### src/rtl/debug_pkg.sv
// Shared command codes, FSM state encoding and byte-framing constants
// for the debug controller.
package debug_pkg;

  localparam logic [7:0] CMD_RUN  = 8'h63;
  localparam logic [7:0] CMD_STEP = 8'h73;
  localparam logic [7:0] CMD_DUMP = 8'h64;

  localparam int BYTES_PER_WORD = 4;

  typedef enum logic [2:0] {
    IDLE,
    RUN,
    STEP,
    D_LOAD,
    D_SEND
  } state_t;

endpackage

### src/rtl/word_serializer.sv
// Presents a loaded 32-bit word as BYTES_PER_WORD bytes, MSB first, over
// a valid/ready handshake; o_done pulses with the final accepted byte.
module word_serializer
  import debug_pkg::*;
(
  input  logic        i_clk,
  input  logic        i_reset,
  input  logic        i_load,
  input  logic [31:0] i_word,
  input  logic        i_ready,
  output logic [7:0]  o_data,
  output logic        o_valid,
  output logic        o_done
);

  localparam int CNT_W = $clog2(BYTES_PER_WORD);

  logic [31:0]      r_shift;
  logic [CNT_W-1:0] r_cnt;
  logic             r_valid;
  logic             w_fire;
  logic             w_last;

  assign w_fire  = r_valid && i_ready;
  assign w_last  = (r_cnt == CNT_W'(BYTES_PER_WORD - 1));
  assign o_data  = r_shift[31:24];
  assign o_valid = r_valid;
  assign o_done  = w_fire && w_last;

  always_ff @(posedge i_clk or posedge i_reset) begin
    if (i_reset) begin
      r_shift <= '0;
      r_cnt   <= '0;
      r_valid <= 1'b0;
    end else if (i_load) begin
      r_shift <= i_word;
      r_cnt   <= '0;
      r_valid <= 1'b1;
    end else if (w_fire) begin
      // Last byte stays on o_data after completion; only valid drops.
      if (w_last) begin
        r_valid <= 1'b0;
      end else begin
        r_shift <= {r_shift[23:0], 8'h00};
        r_cnt   <= r_cnt + 1'b1;
      end
    end
  end

endmodule

### src/rtl/debug_unit.sv
// Host-driven debug controller: run-to-halt, single-step and a state dump
// of the PC followed by N_WORDS debug-bus words, streamed out as bytes.
module debug_unit
  import debug_pkg::*;
#(
  parameter int N_WORDS  = 32,
  parameter int READ_LAT = 1
) (
  input  logic        clk,
  input  logic        reset,
  input  logic [7:0]  rx_data,
  input  logic        rx_valid,
  output logic [7:0]  tx_data,
  output logic        tx_valid,
  input  logic        tx_ready,
  input  logic        halted,
  input  logic [31:0] pc_value,
  input  logic [31:0] dbg_data,
  output logic        pipe_en,
  output logic        debugMode,
  output logic [31:0] DebugAddress
);

  localparam int IDX_W = $clog2(N_WORDS + 1);
  localparam int LAT_W = (READ_LAT > 0) ? $clog2(READ_LAT + 1) : 1;

  state_t           r_state, w_state_nxt;
  logic [IDX_W-1:0] r_item, w_item_nxt;
  logic [IDX_W-1:0] r_addr, w_addr_nxt;
  logic [LAT_W-1:0] r_lat, w_lat_nxt;
  logic             w_load;
  logic             w_done;
  logic [31:0]      w_word;

  always_ff @(posedge clk or posedge reset) begin
    if (reset) begin
      r_state <= IDLE;
      r_item  <= '0;
      r_addr  <= '0;
      r_lat   <= '0;
    end else begin
      r_state <= w_state_nxt;
      r_item  <= w_item_nxt;
      r_addr  <= w_addr_nxt;
      r_lat   <= w_lat_nxt;
    end
  end

  always_comb begin
    w_state_nxt = r_state;
    w_item_nxt  = r_item;
    w_addr_nxt  = r_addr;
    w_lat_nxt   = r_lat;
    w_load      = 1'b0;
    case (r_state)
      IDLE: begin
        if (rx_valid) begin
          case (rx_data)
            CMD_RUN:  w_state_nxt = RUN;
            CMD_STEP: w_state_nxt = STEP;
            CMD_DUMP: begin
              w_state_nxt = D_LOAD;
              w_item_nxt  = '0;
              w_addr_nxt  = '0;
              w_lat_nxt   = '0;
            end
            default:  w_state_nxt = IDLE;
          endcase
        end
      end
      RUN: begin
        if (halted) w_state_nxt = IDLE;
      end
      STEP: w_state_nxt = IDLE;
      D_LOAD: begin
        if (r_lat == LAT_W'(READ_LAT)) begin
          w_load      = 1'b1;
          w_state_nxt = D_SEND;
        end else begin
          w_lat_nxt = r_lat + 1'b1;
        end
      end
      D_SEND: begin
        if (w_done) begin
          if (r_item == IDX_W'(N_WORDS)) begin
            w_state_nxt = IDLE;
          end else begin
            // Item k+1 reads debug word k, so the old item index is the new address.
            w_state_nxt = D_LOAD;
            w_item_nxt  = r_item + 1'b1;
            w_addr_nxt  = r_item;
            w_lat_nxt   = '0;
          end
        end
      end
      default: w_state_nxt = IDLE;
    endcase
  end

  assign w_word       = (r_item == '0) ? pc_value : dbg_data;
  assign pipe_en      = ((r_state == RUN) && !halted) || (r_state == STEP);
  assign debugMode    = !((r_state == RUN) || (r_state == STEP));
  assign DebugAddress = 32'(r_addr);

  word_serializer u_ser (
    .i_clk   (clk),
    .i_reset (reset),
    .i_load  (w_load),
    .i_word  (w_word),
    .i_ready (tx_ready),
    .o_data  (tx_data),
    .o_valid (tx_valid),
    .o_done  (w_done)
  );

endmodule

### config.mk
export PLATFORM = asap7
export DESIGN_NAME = debug_unit
export DESIGN_NICKNAME = d
export VERILOG_FILES = /design/src/rtl/debug_pkg.sv /design/src/rtl/word_serializer.sv /design/src/rtl/debug_unit.sv
export SDC_FILE = /design/constraint.sdc
export NUM_CORES = 1
export LEC_CHECK = 0
export BUFFER_PORTS_ARGS = -buffer_cell BUFx3_ASAP7_75t_R
export CORE_UTILIZATION = 43
export CORNER = TC
export CTS_CLUSTER_SIZE = 8
export DETAILED_ROUTE_END_ITERATION = 10
export PLACE_DENSITY = 0.74
export SLEW_MARGIN = 20
export SYNTH_ARGS = -nofsm -noshare
export SYNTH_HDL_FRONTEND = slang
export SYNTH_SLANG_ARGS = --single-unit
### constraint.sdc
# times in ps, capacitances in fF
create_clock -name clk -period 570 [get_ports clk]
set_clock_uncertainty 10 [all_clocks]
set_input_delay 114 -clock clk [delete_from_list [all_inputs] [get_ports clk]]
set_output_delay 114 -clock clk [all_outputs]
set_load 2 [all_outputs]
# ---- After elaboration in Yosys (flattened, before gate mapping)
# Cells that the tools add are included.
dict set report totals {
  output_inout_bits 43
  input_bits 77
  elab_cells 77
  register_bits 51
}
dict set report classes {
  n_eq_ne 16
  reduce_logical 18
  n_mux 33
  addsub 3
}
# operator n
set op_table {}
lappend op_table {{$mux W32} 4}
lappend op_table {{$mux W6} 6}
lappend op_table {{$eq A8 B7 Y1 const B} 3}
lappend op_table {{$pmux W6 S2} 2}
lappend op_table {{$mux W3} 4}
lappend op_table {{$pmux W3 S4} 1}
lappend op_table {{$mux W1} 10}
lappend op_table {{$reduce_and A5 Y1} 2}
lappend op_table {{$mux W2} 4}
lappend op_table {{$ne A2 B2 Y1 const B} 4}
lappend op_table {{$add A6 B1 Y6 const B} 1}
lappend op_table {{$eq A3 B2 Y1 const B} 2}
lappend op_table {{$eq A6 B6 Y1 const B} 1}
lappend op_table {{$logic_not A6 Y1} 1}
lappend op_table {{$ne A2 B1 Y1 const B} 3}
lappend op_table {{$pmux W2 S3} 1}
lappend op_table {{$reduce_bool A2 Y1} 3}
lappend op_table {{$reduce_and A2 Y1} 2}
lappend op_table {{$reduce_and A4 Y1} 1}
lappend op_table {{$eq A3 B1 Y1 const B} 1}
lappend op_table {{$eq A3 B3 Y1 const B} 1}
lappend op_table {{$logic_and A1 B1 Y1} 3}
lappend op_table {{$logic_not A3 Y1} 1}
lappend op_table {{$pmux W1 S3} 1}
lappend op_table {{6 further kinds} 8}

# ---- Depth between registers and ports, before layout
# Gate-level depths: netlist (run 1).
dict set report depth {
  word_depth 4
  mapped_depth 8
  depth_no_buf 5
}

# ---- Hierarchy
# From an unflattened synthesis (run 1), not the netlist that was laid out.
dict set report unflattened {
  cells_unflattened 414
  hier_area_um2 53.611
}
# module seq_area_each_um2 area_per_inst_um2 cells_each instances
set modules_own_cells {}
lappend modules_own_cells {word_serializer 13.268 30.108 198 1}
lappend modules_own_cells {debug_unit 6.065 23.503 216 1}

# ---- Worst setup path before layout (run 1)
# Ideal clock, no wire load.
dict set report synth_path {
  kind {in2reg}
  start {input port tx_ready}
  end {register r_item[5]}
  arrival_ps 283.5
  path_stages 6
  setup_slack_ps 250.2
  n_path_buf 1
  required_time_ps 533.6
  setup_ps 26.4
  path_cell_list {INVx1 > OR4x2 > OR3x2 > BUFx6f > OA21x2 > OAI21x1}
}
dict set report synth_between {
  elab_chain_cells 4
}
# item line_no
set synth_rtl {}
lappend synth_rtl {{from (decl)} debug_unit.sv:15} ;# input logic tx_ready,
lappend synth_rtl {{$logic_and A1 B1 Y1} word_serializer.sv:24} ;# assign w_fire = r_valid && i_ready;
lappend synth_rtl {{$logic_and A1 B1 Y1} word_serializer.sv:28} ;# assign o_done = w_fire && w_last;
lappend synth_rtl {{$ne A2 B1 Y1 (no line)} n/a}
lappend synth_rtl {{$reduce_and A5 Y1 (no line)} n/a}
lappend synth_rtl {{to (signal assigned)} debug_unit.sv:43} ;# r_item <= w_item_nxt;
lappend synth_rtl {{to (decl)} debug_unit.sv:28} ;# logic [IDX_W-1:0] r_item, w_item_nxt;
# No other way between the ends.
# A chain may end at the register's enable or synchronous reset.

# ---- Final worst setup path (run 1)
dict set report layout_path {
  start {register r_item[1]}
  end {register u_ser.r_shift[19]}
}
dict set report layout_between {
  elab_chain_cells 3
}
# item line_no
set layout_rtl {}
lappend layout_rtl {{$logic_not A6 Y1} debug_unit.sv:100} ;# assign w_word = (r_item == '0) ? pc_value : dbg_data;
lappend layout_rtl {{$mux W32} debug_unit.sv:100}
lappend layout_rtl {{$mux W32} word_serializer.sv:35} ;# end else if (i_load) begin
lappend layout_rtl {{to (signal assigned)} word_serializer.sv:36} ;# r_shift <= i_word;
lappend layout_rtl {{to (signal assigned)} word_serializer.sv:44} ;# r_shift <= {r_shift[23:0], 8'h00};
lappend layout_rtl {{to (decl)} word_serializer.sv:18} ;# logic [31:0] r_shift;
# No other way between the ends.

==> results of run 1 <==
==> synth_stat cells, types with 3 or more instances <==
master / count
AO21x2: 12
NOR2x1: 10
BUFx3: 5
NAND2x1: 34
OR3x1: 11
AOI21x1: 6
DFFASRHQNx1: 51
AND4x1: 3
BUFx6f: 5
OA21x2: 7
AND3x1: 43
AO21x1: 55
OAI22x1: 6
BUFx2: 54
INVx1: 48
OAI21x1: 9
OA211x2: 26
==> worst max path at each step <==
stage | startpoint | to | slack, ps | cells after the start
after floorplan | tx_ready | r_item[5] | 250 | 6
after global placement | r_item[1] | u_ser.r_shift[16] | 171 | 4
after detailed placement | r_item[1] | u_ser.r_shift[19] | 167 | 4
after CTS | r_item[1] | u_ser.r_shift[16] | 166 | 4
after global routing | r_item[1] | u_ser.r_shift[19] | 139 | 4
final | r_item[1] | u_ser.r_shift[19] | 166 | 4
==> metrics by stage <==
step / hold WS, ps / instances / util
6_report: 46.73 / 595 / 0.5246
5_1_grt: 49.00 / 595 / 0.5246
4_1_cts: 47.40 / 595 / 0.5246
3_5_place_dp: 47.98 / 587 / 0.5182
3_3_place_gp: 48.14 / 587 / 0.5182
2_1_floorplan: 45.51 / 479 / -
==> critical path: stages (launching register included) <==
cell and delay, ps:
DFFASRHQNx1 95, AND5x2 83, NAND2x1 124, AO21x1 43, AO21x1 21
==> kinds of logic after synthesis <==
group | synth area share
DFF | 0.3835
AOI/OAI and AO/OA | 0.2461
other | 0.001735
buffers and inverters | 0.1492
and+or+nand+nor | 0.2195
==> layout make-up <==
| class | count | share of cell area |
|---|---|---|
| flip-flops and latches | 51 | 0.3240 |
| multi-input cells | 237 | 0.3935 |
| well taps | 78 | 0.03812 |
| clock inverters | 2 | 0.002444 |
| repair buffers | 95 | 0.1393 |
| clock buffers | 6 | 0.009775 |
| inverters | 49 | 0.03641 |
| tie cells | 77 | 0.05645 |
==> power groups by stage <==
stage / sequential, uW / clock, uW / combinational, uW
CTS: 235 / 53.7 / 296
finish: 235 / 53.0 / 294
global route: 239 / 56.6 / 311
floorplan: 219 / 0 / 281
detailed placement: 239 / 0 / 294
global placement: 237 / 0 / 291
==> layer usage <==
metal  global-route usage  vias to the layer above
M7                      0                        -
M6                      0                        0
M5                0.03010                        0
M4                0.02575                       82
M3                 0.1381                      272
M2                 0.1817                     1962
M1                      -                     1468
==> registers in the layout (all words and copies together), names as in the netlist <==
name	count
r_lat	1
r_state	3
r_item	6
r_addr	6
u_ser.r_cnt	2
u_ser.o_valid	1
u_ser.r_shift	32
==> results.yml, run 1 <==
logic_synthesis:
  synth-seq-area-share: 0.3835
  yosysTopAreaCell: "DFFASRHQNx1"
  async_flop_share: 1.000
  synth_cell_types: 32
  synthCells: 404
  syn_area_sq_um: 50.42
  synth_warnings: 1
  syn_area_per_cell_sq_um: 0.1248
  synth_flop_cell: "DFFASRHQNx1"
  yosys_register_bits: 51
  synth.top_cell.area_share: 0.3835
  yosys-top-cells-area: "DFFASRHQNx1, AO21x1, BUFx2"
worst_setup_path:
  crit_path_end_kind: "flip-flop"
  r2r_cells: 4
  worst-setup-path-type: "flip-flop to flip-flop"
  cp-start-kind: "flip-flop"
  critPathArrivalTime_ps: 435
  regToRegEndpoint: "u_ser.r_shift[19]"
  timing.rr.start: "r_item[1]"
  path_max_fanout: 34
  reg2reg_slack_ps: 166
  worstPathRequired_ps: 601
worst_hold_path:
  hp-start: "r_addr[0]"
  holdCritPathClass: "flip-flop to flip-flop"
  hold_depth: 1
  whs_endpoint: "r_addr[0]"
routing:
  wl_m2_um: 390
  via_per_inst: 6.360
  dr.pass1.iters: 3
  ant_nets: 0
  vias: 3784
  routed_wl_um: 1009
  drt-initial-drc-count: 74
  wire_per_inst_um: 1.696
  dr_wl_m4_um: 108
  wl_m3_um: 441
  drc_errors: 0
  top_layer: "M5"
placed_design:
  place.gp.congestion: 0.5233
  dp_hpwl_um: 747.6
  preCtsSetupSlack_ps: 166.5
  place_area_sq_um: 58.93
  port_buffers: 93
sta:
  rsz0062_at_grt: "false"
  slew_headroom: 0.2539
  tightest_slew_ps: 238.8
  finalMaxSlewViolations: 0
  fmax_mhz: 2476
  final.setup.worst_slack_ps: 166.1
  setup_tns_ps: 0
  setup_viol: 0
  finalCriticalPeriod_ps: 403.9
  hold_violations: 0
  timing.final.crit_share: 0.7085
clock_network:
  cts_hold_buf: 0
  cts_buffer_depth: 2
  cts_buffers: 5
  clkTransAtPathRegs_ps: 27
  clock_latency_ps: 59
  cts_sinks: 51
  cts-htree-levels: 2
  cts_resized: 0
  cts_tree: "done"
  cts_root_buf: "BUFx4"
  cts_setup_buffers: 0
power:
  comb_power_share: 0.505
  power.total_uw: 582.4
  clkPwrFrac: 0.091
  power.density_mw_per_mm2: 9762
  internal_power_uw: 365.0
  ir_worst_vdd_v: 0.003241
  p_sw_uw: 217.4
  leakagePower_uw: 0.04168
  p_seq_frac: 0.404
  p_sw_frac: 0.3733
layout:
  layout_commonest_cell: "BUFx3"
  layout-drive-gt1-share: 0.3114
  ff_latch_area_sq_um: 19.33
  design_area_sq_um: 59.66
  nets: 593
  antennaDiodeCount: 0
  fillers: 638
  multiInputGateArea_sq_um: 23.47
  final_cell_mix: "BUFx3, AO21x1, DFFASRHQNx1, TIEHIx1, INVx1"
  area_delta_synth_final_pct: 18.33
floorplanning:
  rows: 39
  chipHeight_um: 12.83
  start_util: 0.4433
  ioPinCount: 120
  core_sq_um: 113.7
  die_area_sq_um: 164.6
  die_w_um: 12.83
global_route:
  grt_start_max_net_pins: 58
  gr-usage-all-layers: 0.07599
  overflow: 0
  first_global_vias: 3614
  grt_pass1_wl_um: 1670
outcome:
  status: "finished, final reports clean"
run:
  drv_cap: 0
Note: power is estimated with default switching activity, not from simulation.
==> run 2, diff against run 1 <==
--- a/config.mk
+++ b/config.mk
@@ -5,12 +5,13 @@
 export SDC_FILE = /design/constraint.sdc
 export NUM_CORES = 1
 export LEC_CHECK = 0
+export ABC_AREA = 1
 export BUFFER_PORTS_ARGS = -buffer_cell BUFx3_ASAP7_75t_R
 export CORE_UTILIZATION = 43
 export CORNER = TC
 export CTS_CLUSTER_SIZE = 8
 export DETAILED_ROUTE_END_ITERATION = 10
-export PLACE_DENSITY = 0.74
+export PLACE_DENSITY = 0.76
 export SLEW_MARGIN = 20
 export SYNTH_ARGS = -nofsm -noshare
 export SYNTH_HDL_FRONTEND = slang
==> constraint.sdc (replaced) <==
# times in ps, capacitances in fF
create_clock -name clk -period 360 [get_ports clk]
set_clock_uncertainty 10 [all_clocks]
set_input_delay 72 -clock clk [delete_from_list [all_inputs] [get_ports clk]]
set_output_delay 72 -clock clk [all_outputs]
set_load 2 [all_outputs]
==> results.yml, run 2 <==
outcome:
  status: "finished, final reports clean"
sta:
  final.setup.worst_slack_ps: 40.66
  setup_viol: 0
  rsz0062_at_grt: "false"
  fmax_mhz: 3131
  slew_headroom: 0.3095
  setup_tns_ps: 0
  tightest_slew_ps: 221.0
  timing.final.crit_share: 0.8870
  hold_violations: 0
  finalMaxSlewViolations: 0
  finalCriticalPeriod_ps: 319.3
logic_synthesis:
  yosysTopAreaCell: "DFFASRHQNx1"
  synthCells: 414
  synth_cell_types: 25
  syn_area_per_cell_sq_um: 0.1275
  synth.top_cell.area_share: 0.3664
  async_flop_share: 1.000
  yosysMostFrequentCell: "INVx1"
  synth_warnings: 1
  syn_area_sq_um: 52.77
  synth-seq-area-share: 0.3664
  yosys_register_bits: 51
  synth_common_cells: "INVx1, DFFASRHQNx1, BUFx2, AOI21x1, AO21x1"
  yosys-top-cells-area: "DFFASRHQNx1, AOI21x1, OAI21x1"
  synth_flop_cell: "DFFASRHQNx1"
layout:
  area_delta_synth_final_pct: 21.83
  largest_register: "u_ser.r_shift"
  antennaDiodeCount: 0
  nets: 620
  layout_commonest_cell: "BUFx3"
  reg_top3: "u_ser.r_shift x32, r_addr x6, r_item x6"
  largest_register_ffs: 32
  layout-drive-gt1-share: 0.2353
  fillers: 626
  final_cell_mix: "BUFx3, INVx1, DFFASRHQNx1, TIEHIx1, AOI21x1"
clock_network:
  clock_latency_ps: 61
  cts_resized: 0
  cts_tree: "done"
  cts_sinks: 51
  cts_buffer_depth: 2
  cts_buffers: 5
  cts_setup_buffers: 0
  cts-htree-levels: 2
  cts_root_buf: "BUFx4"
  cts_hold_buf: 0
  clkTransAtPathRegs_ps: 32
routing:
  wire_per_inst_um: 1.599
  dr.pass1.iters: 3
  routed_wl_um: 998
  via_per_inst: 6.151
  drt-initial-drc-count: 78
  ant_nets: 0
  vias: 3838
  drc_errors: 0
floorplanning:
  ioPinCount: 120
  rows: 40
  start_util: 0.4435
  die_w_um: 13.08
  die_area_sq_um: 171.0
  chipHeight_um: 13.08
  core_sq_um: 119.0
global_route:
  grt_pass1_wl_um: 1686
  first_global_vias: 3862
  overflow: 0
  grt_start_max_net_pins: 52
  gr-usage-all-layers: 0.07470
worst_setup_path:
  crit_path_end_kind: "primary output"
  worstPathRequired_ps: 278
  critPathArrivalTime_ps: 237
  cp-start-kind: "flip-flop"
  path_max_fanout: 3
  worst-setup-path-type: "flip-flop to primary output"
placed_design:
  dp_hpwl_um: 793
  place.gp.congestion: 0.5623
  port_buffers: 93
  preCtsSetupSlack_ps: 53.75
run:
  drv_cap: 0
power:
  leakagePower_uw: 0.05232
  power.density_mw_per_mm2: 4701
  ir_worst_vdd_v: 0.002237
worst_hold_path:
  holdCritPathClass: "input port to flip-flop"
==> run 2: path summary, 6_finish.rpt <==
check | start | to | slack (ps) | cells after the start
min reg2reg | r_addr[0] | r_addr[0] | 45 | 1
max in group asynchronous | reset | u_ser.r_shift[29] | 251 | 2
max | r_state[0] | pipe_en | 41 | 4
max reg2reg | r_item[4] | u_ser.r_shift[19] | 55 | 6
min in group asynchronous | reset | r_item[2] | 48 | 2
min | dbg_data[2] | u_ser.r_shift[2] | 15 | 3
==> run 2: final cells by class <==
type,count,area [sq um],share of cell area
Clock buffer,5,0.5103,0.007938
Clock inverter,3,0.7290,0.01134
Inverter,64,2.901,0.04513
Multi-Input combinational cell,245,26.39,0.4105
Sequential cell,51,19.33,0.3007
Tap cell,80,2.333,0.03629
Tie cell,77,3.368,0.05239
Timing Repair Buffer,99,8.719,0.1356
==> run 2: logic make-up after synthesis <==
logic type | Yosys count | share of synthesized area
AO/OA/AOI/OAI | 137 | 0.2940
buffers and inverters | 116 | 0.1318
AND/OR/NAND/NOR | 108 | 0.2061
flip-flops | 51 | 0.3664
other | 2 | 0.001658
==> run 2: critical path, cell delays in order, from the launching register on <==
cell and delay [ps]:
DFFASRHQNx1 78, INVx1 24, AND3x1 36, AO21x1 21, BUFx3 19
==> run 2: routing by layer <==
| metal | track usage | routed length (um) | vias up |
|---|---|---|---|
| M1 | - | - | 1509 |
| M2 | 0.1634 | 360 | 2040 |
| M3 | 0.1505 | 479 | 212 |
| M4 | 0.02595 | 100 | 77 |
| M5 | 0.02606 | 58 | 0 |
| M6 | 0 | 0 | 0 |
| M7 | 0 | 0 | - |
==> run 2: per-stage QoR <==
stage	hold WS, ps	std cells	util	area, sq um	total power (uW)
floorplan	44.93	489	-	56.05	185.8
global route	14.73	624	0.5403	64.28	313.0
finish	15.40	624	0.5403	64.28	302.2
detailed placement	47.19	616	0.5299	63.04	214.5
global placement	46.97	616	0.5299	63.04	213.6
CTS	16.39	624	0.5403	64.28	303.6
==> run 2: where the power goes <==
group | total (uW) | leakage [uW] | switching [uW] | internal (uW)
Combinational | 67.2 | 0.0422 | 33.8 | 33.3
Clock | 92.6 | 0.000983 | 61.6 | 31.0
Sequential | 142 | 0.00916 | 6.26 | 136
==> run 3, diff against run 2 <==
--- a/config.mk
+++ b/config.mk
@@ -11,7 +11,7 @@
 export CORNER = TC
 export CTS_CLUSTER_SIZE = 8
 export DETAILED_ROUTE_END_ITERATION = 10
-export PLACE_DENSITY = 0.76
+export PLACE_DENSITY = 0.74
 export SLEW_MARGIN = 20
 export SYNTH_ARGS = -nofsm -noshare
 export SYNTH_HDL_FRONTEND = slang
==> constraint.sdc (replaced) <==
# times in ps, capacitances in fF
create_clock -name clk -period 381 [get_ports clk]
set_clock_uncertainty 10 [all_clocks]
set_input_delay 76.2 -clock clk [delete_from_list [all_inputs] [get_ports clk]]
set_output_delay 76.2 -clock clk [all_outputs]
set_load 2 [all_outputs]
==> results.yml, run 3 (synthesized netlist as in run 2, its figures left out) <==
power:
  clkPwrFrac: 0.306
  internal_power_uw: 189.8
  power.density_mw_per_mm2: 4452
  leakagePower_uw: 0.05217
  p_sw_uw: 95.12
  comb_power_share: 0.222
  p_seq_frac: 0.472
  p_sw_frac: 0.3338
  ir_worst_vdd_v: 0.001870
placed_design:
  place.gp.congestion: 0.5609
  dp_hpwl_um: 810.6
  preCtsSetupSlack_ps: 53.91
  port_buffers: 93
global_route:
  overflow: 0
  grt_start_max_net_pins: 52
  gr-usage-all-layers: 0.07457
  first_global_vias: 3868
  grt_pass1_wl_um: 1690
routing:
  routed_wl_um: 1011
  via_per_inst: 6.108
  drc_errors: 0
  ant_nets: 0
  wire_per_inst_um: 1.623
  vias: 3805
  drt-initial-drc-count: 60
  dr.pass1.iters: 3
floorplanning:
  ioPinCount: 120
  die_area_sq_um: 171.0
  die_w_um: 13.08
  core_sq_um: 119.0
  rows: 40
  chipHeight_um: 13.08
  start_util: 0.4435
worst_setup_path:
  critPathArrivalTime_ps: 359
  cp-start-kind: "flip-flop"
  crit_path_end_kind: "flip-flop"
  worstPathRequired_ps: 412
  path_max_fanout: 48
  worst-setup-path-type: "flip-flop to flip-flop"
clock_network:
  cts_buffers: 5
  cts_sinks: 51
  cts_tree: "done"
  cts_hold_buf: 0
  cts-htree-levels: 2
  clkTransAtPathRegs_ps: 31
  cts_resized: 0
  cts_setup_buffers: 0
  clock_latency_ps: 59
  cts_buffer_depth: 2
  cts_root_buf: "BUFx4"
layout:
  largest_register_ffs: 32
  layout-drive-gt1-share: 0.2339
  area_delta_synth_final_pct: 21.33
  reg_top3: "u_ser.r_shift x32, r_addr x6, r_item x6"
  nets: 619
  largest_register: "u_ser.r_shift"
  final_cell_mix: "BUFx3, INVx1, DFFASRHQNx1, TIEHIx1, AOI21x1"
  layout_commonest_cell: "BUFx3"
  antennaDiodeCount: 0
sta:
  finalMaxSlewViolations: 0
  slew_headroom: 0.2842
  rsz0062_at_grt: "false"
  setup_tns_ps: 0
  final.setup.worst_slack_ps: 52.90
  hold_violations: 0
  finalCriticalPeriod_ps: 328.1
  setup_viol: 0
  timing.final.crit_share: 0.8611
  fmax_mhz: 3048
  tightest_slew_ps: 229.0
outcome:
  status: "finished, final reports clean"
worst_hold_path:
  holdCritPathClass: "input port to flip-flop"
run:
  drv_cap: 0
==> run 3: area by class of cell <==
type	count	area, sq um
flip-flops and latches	51	19.33
multi-input cells	245	26.39
fillers	654	54.95
clock inverters	3	0.5540
repair buffers	98	8.631
tie cells	77	3.368
clock buffers	5	0.5103
well taps	80	2.333
inverters	64	2.901
==> run 3: power groups by stage <==
stage	registers [uW]	clock network (uW)	logic [uW]
2_1_floorplan	138	0	37.3
3_3_place_gp	139	0	63.0
3_5_place_dp	139	0	63.5
4_1_cts	135	89.0	63.7
5_1_grt	135	92.6	67.3
6_report	135	87.2	63.3
==> run 3: path summary, 6_finish.rpt <==
| kind | start | endpoint | slack, ps | cells after the start |
|---|---|---|---|---|
| max | r_item[1] | u_ser.r_shift[18] | 53 | 7 |
| min reg2reg | r_addr[0] | r_addr[0] | 45 | 1 |
| max reg2reg | r_item[1] | u_ser.r_shift[18] | 53 | 7 |
| max in group asynchronous | reset | r_state[2] | 262 | 2 |
| min | dbg_data[0] | u_ser.r_shift[0] | 21 | 3 |
| min in group asynchronous | reset | u_ser.r_shift[0] | 49 | 2 |
==> run 3: layer usage <==
metal / GRT usage / share of wire / wire length [um] / vias to the layer above
M5: 0.02557 / 0.063 / 64 / 0
M3: 0.1476 / 0.47 / 475 / 207
M4: 0.02595 / 0.10 / 105 / 74
M1: - / - / - / 1507
M6: 0 / 0 / 0 / 0
M7: 0 / 0 / 0 / -
M2: 0.1666 / 0.36 / 366 / 2017
==> run 3: through the flow <==
step / util / total power (uW) / hold WS [ps] / area (sq um) / cells
detailed placement: 0.5292 / 202.5 / 47.06 / 62.96 / 615
CTS: 0.5381 / 287.3 / 21.09 / 64.02 / 623
finish: 0.5381 / 285.0 / 21.38 / 64.02 / 623
global placement: 0.5292 / 201.9 / 47.04 / 62.96 / 615
floorplan: - / 175.6 / 44.93 / 56.05 / 489
global route: 0.5381 / 295.0 / 20.03 / 64.02 / 623
==> run 3: critical path: stages, from the launching register on <==
cell and delay [ps]:
DFFASRHQNx1 74, NAND2x1 20, NOR2x1 44, NAND2x1 20, BUFx6f 33, AOI21x1 31
OAI21x1 18, AOI22x1 21
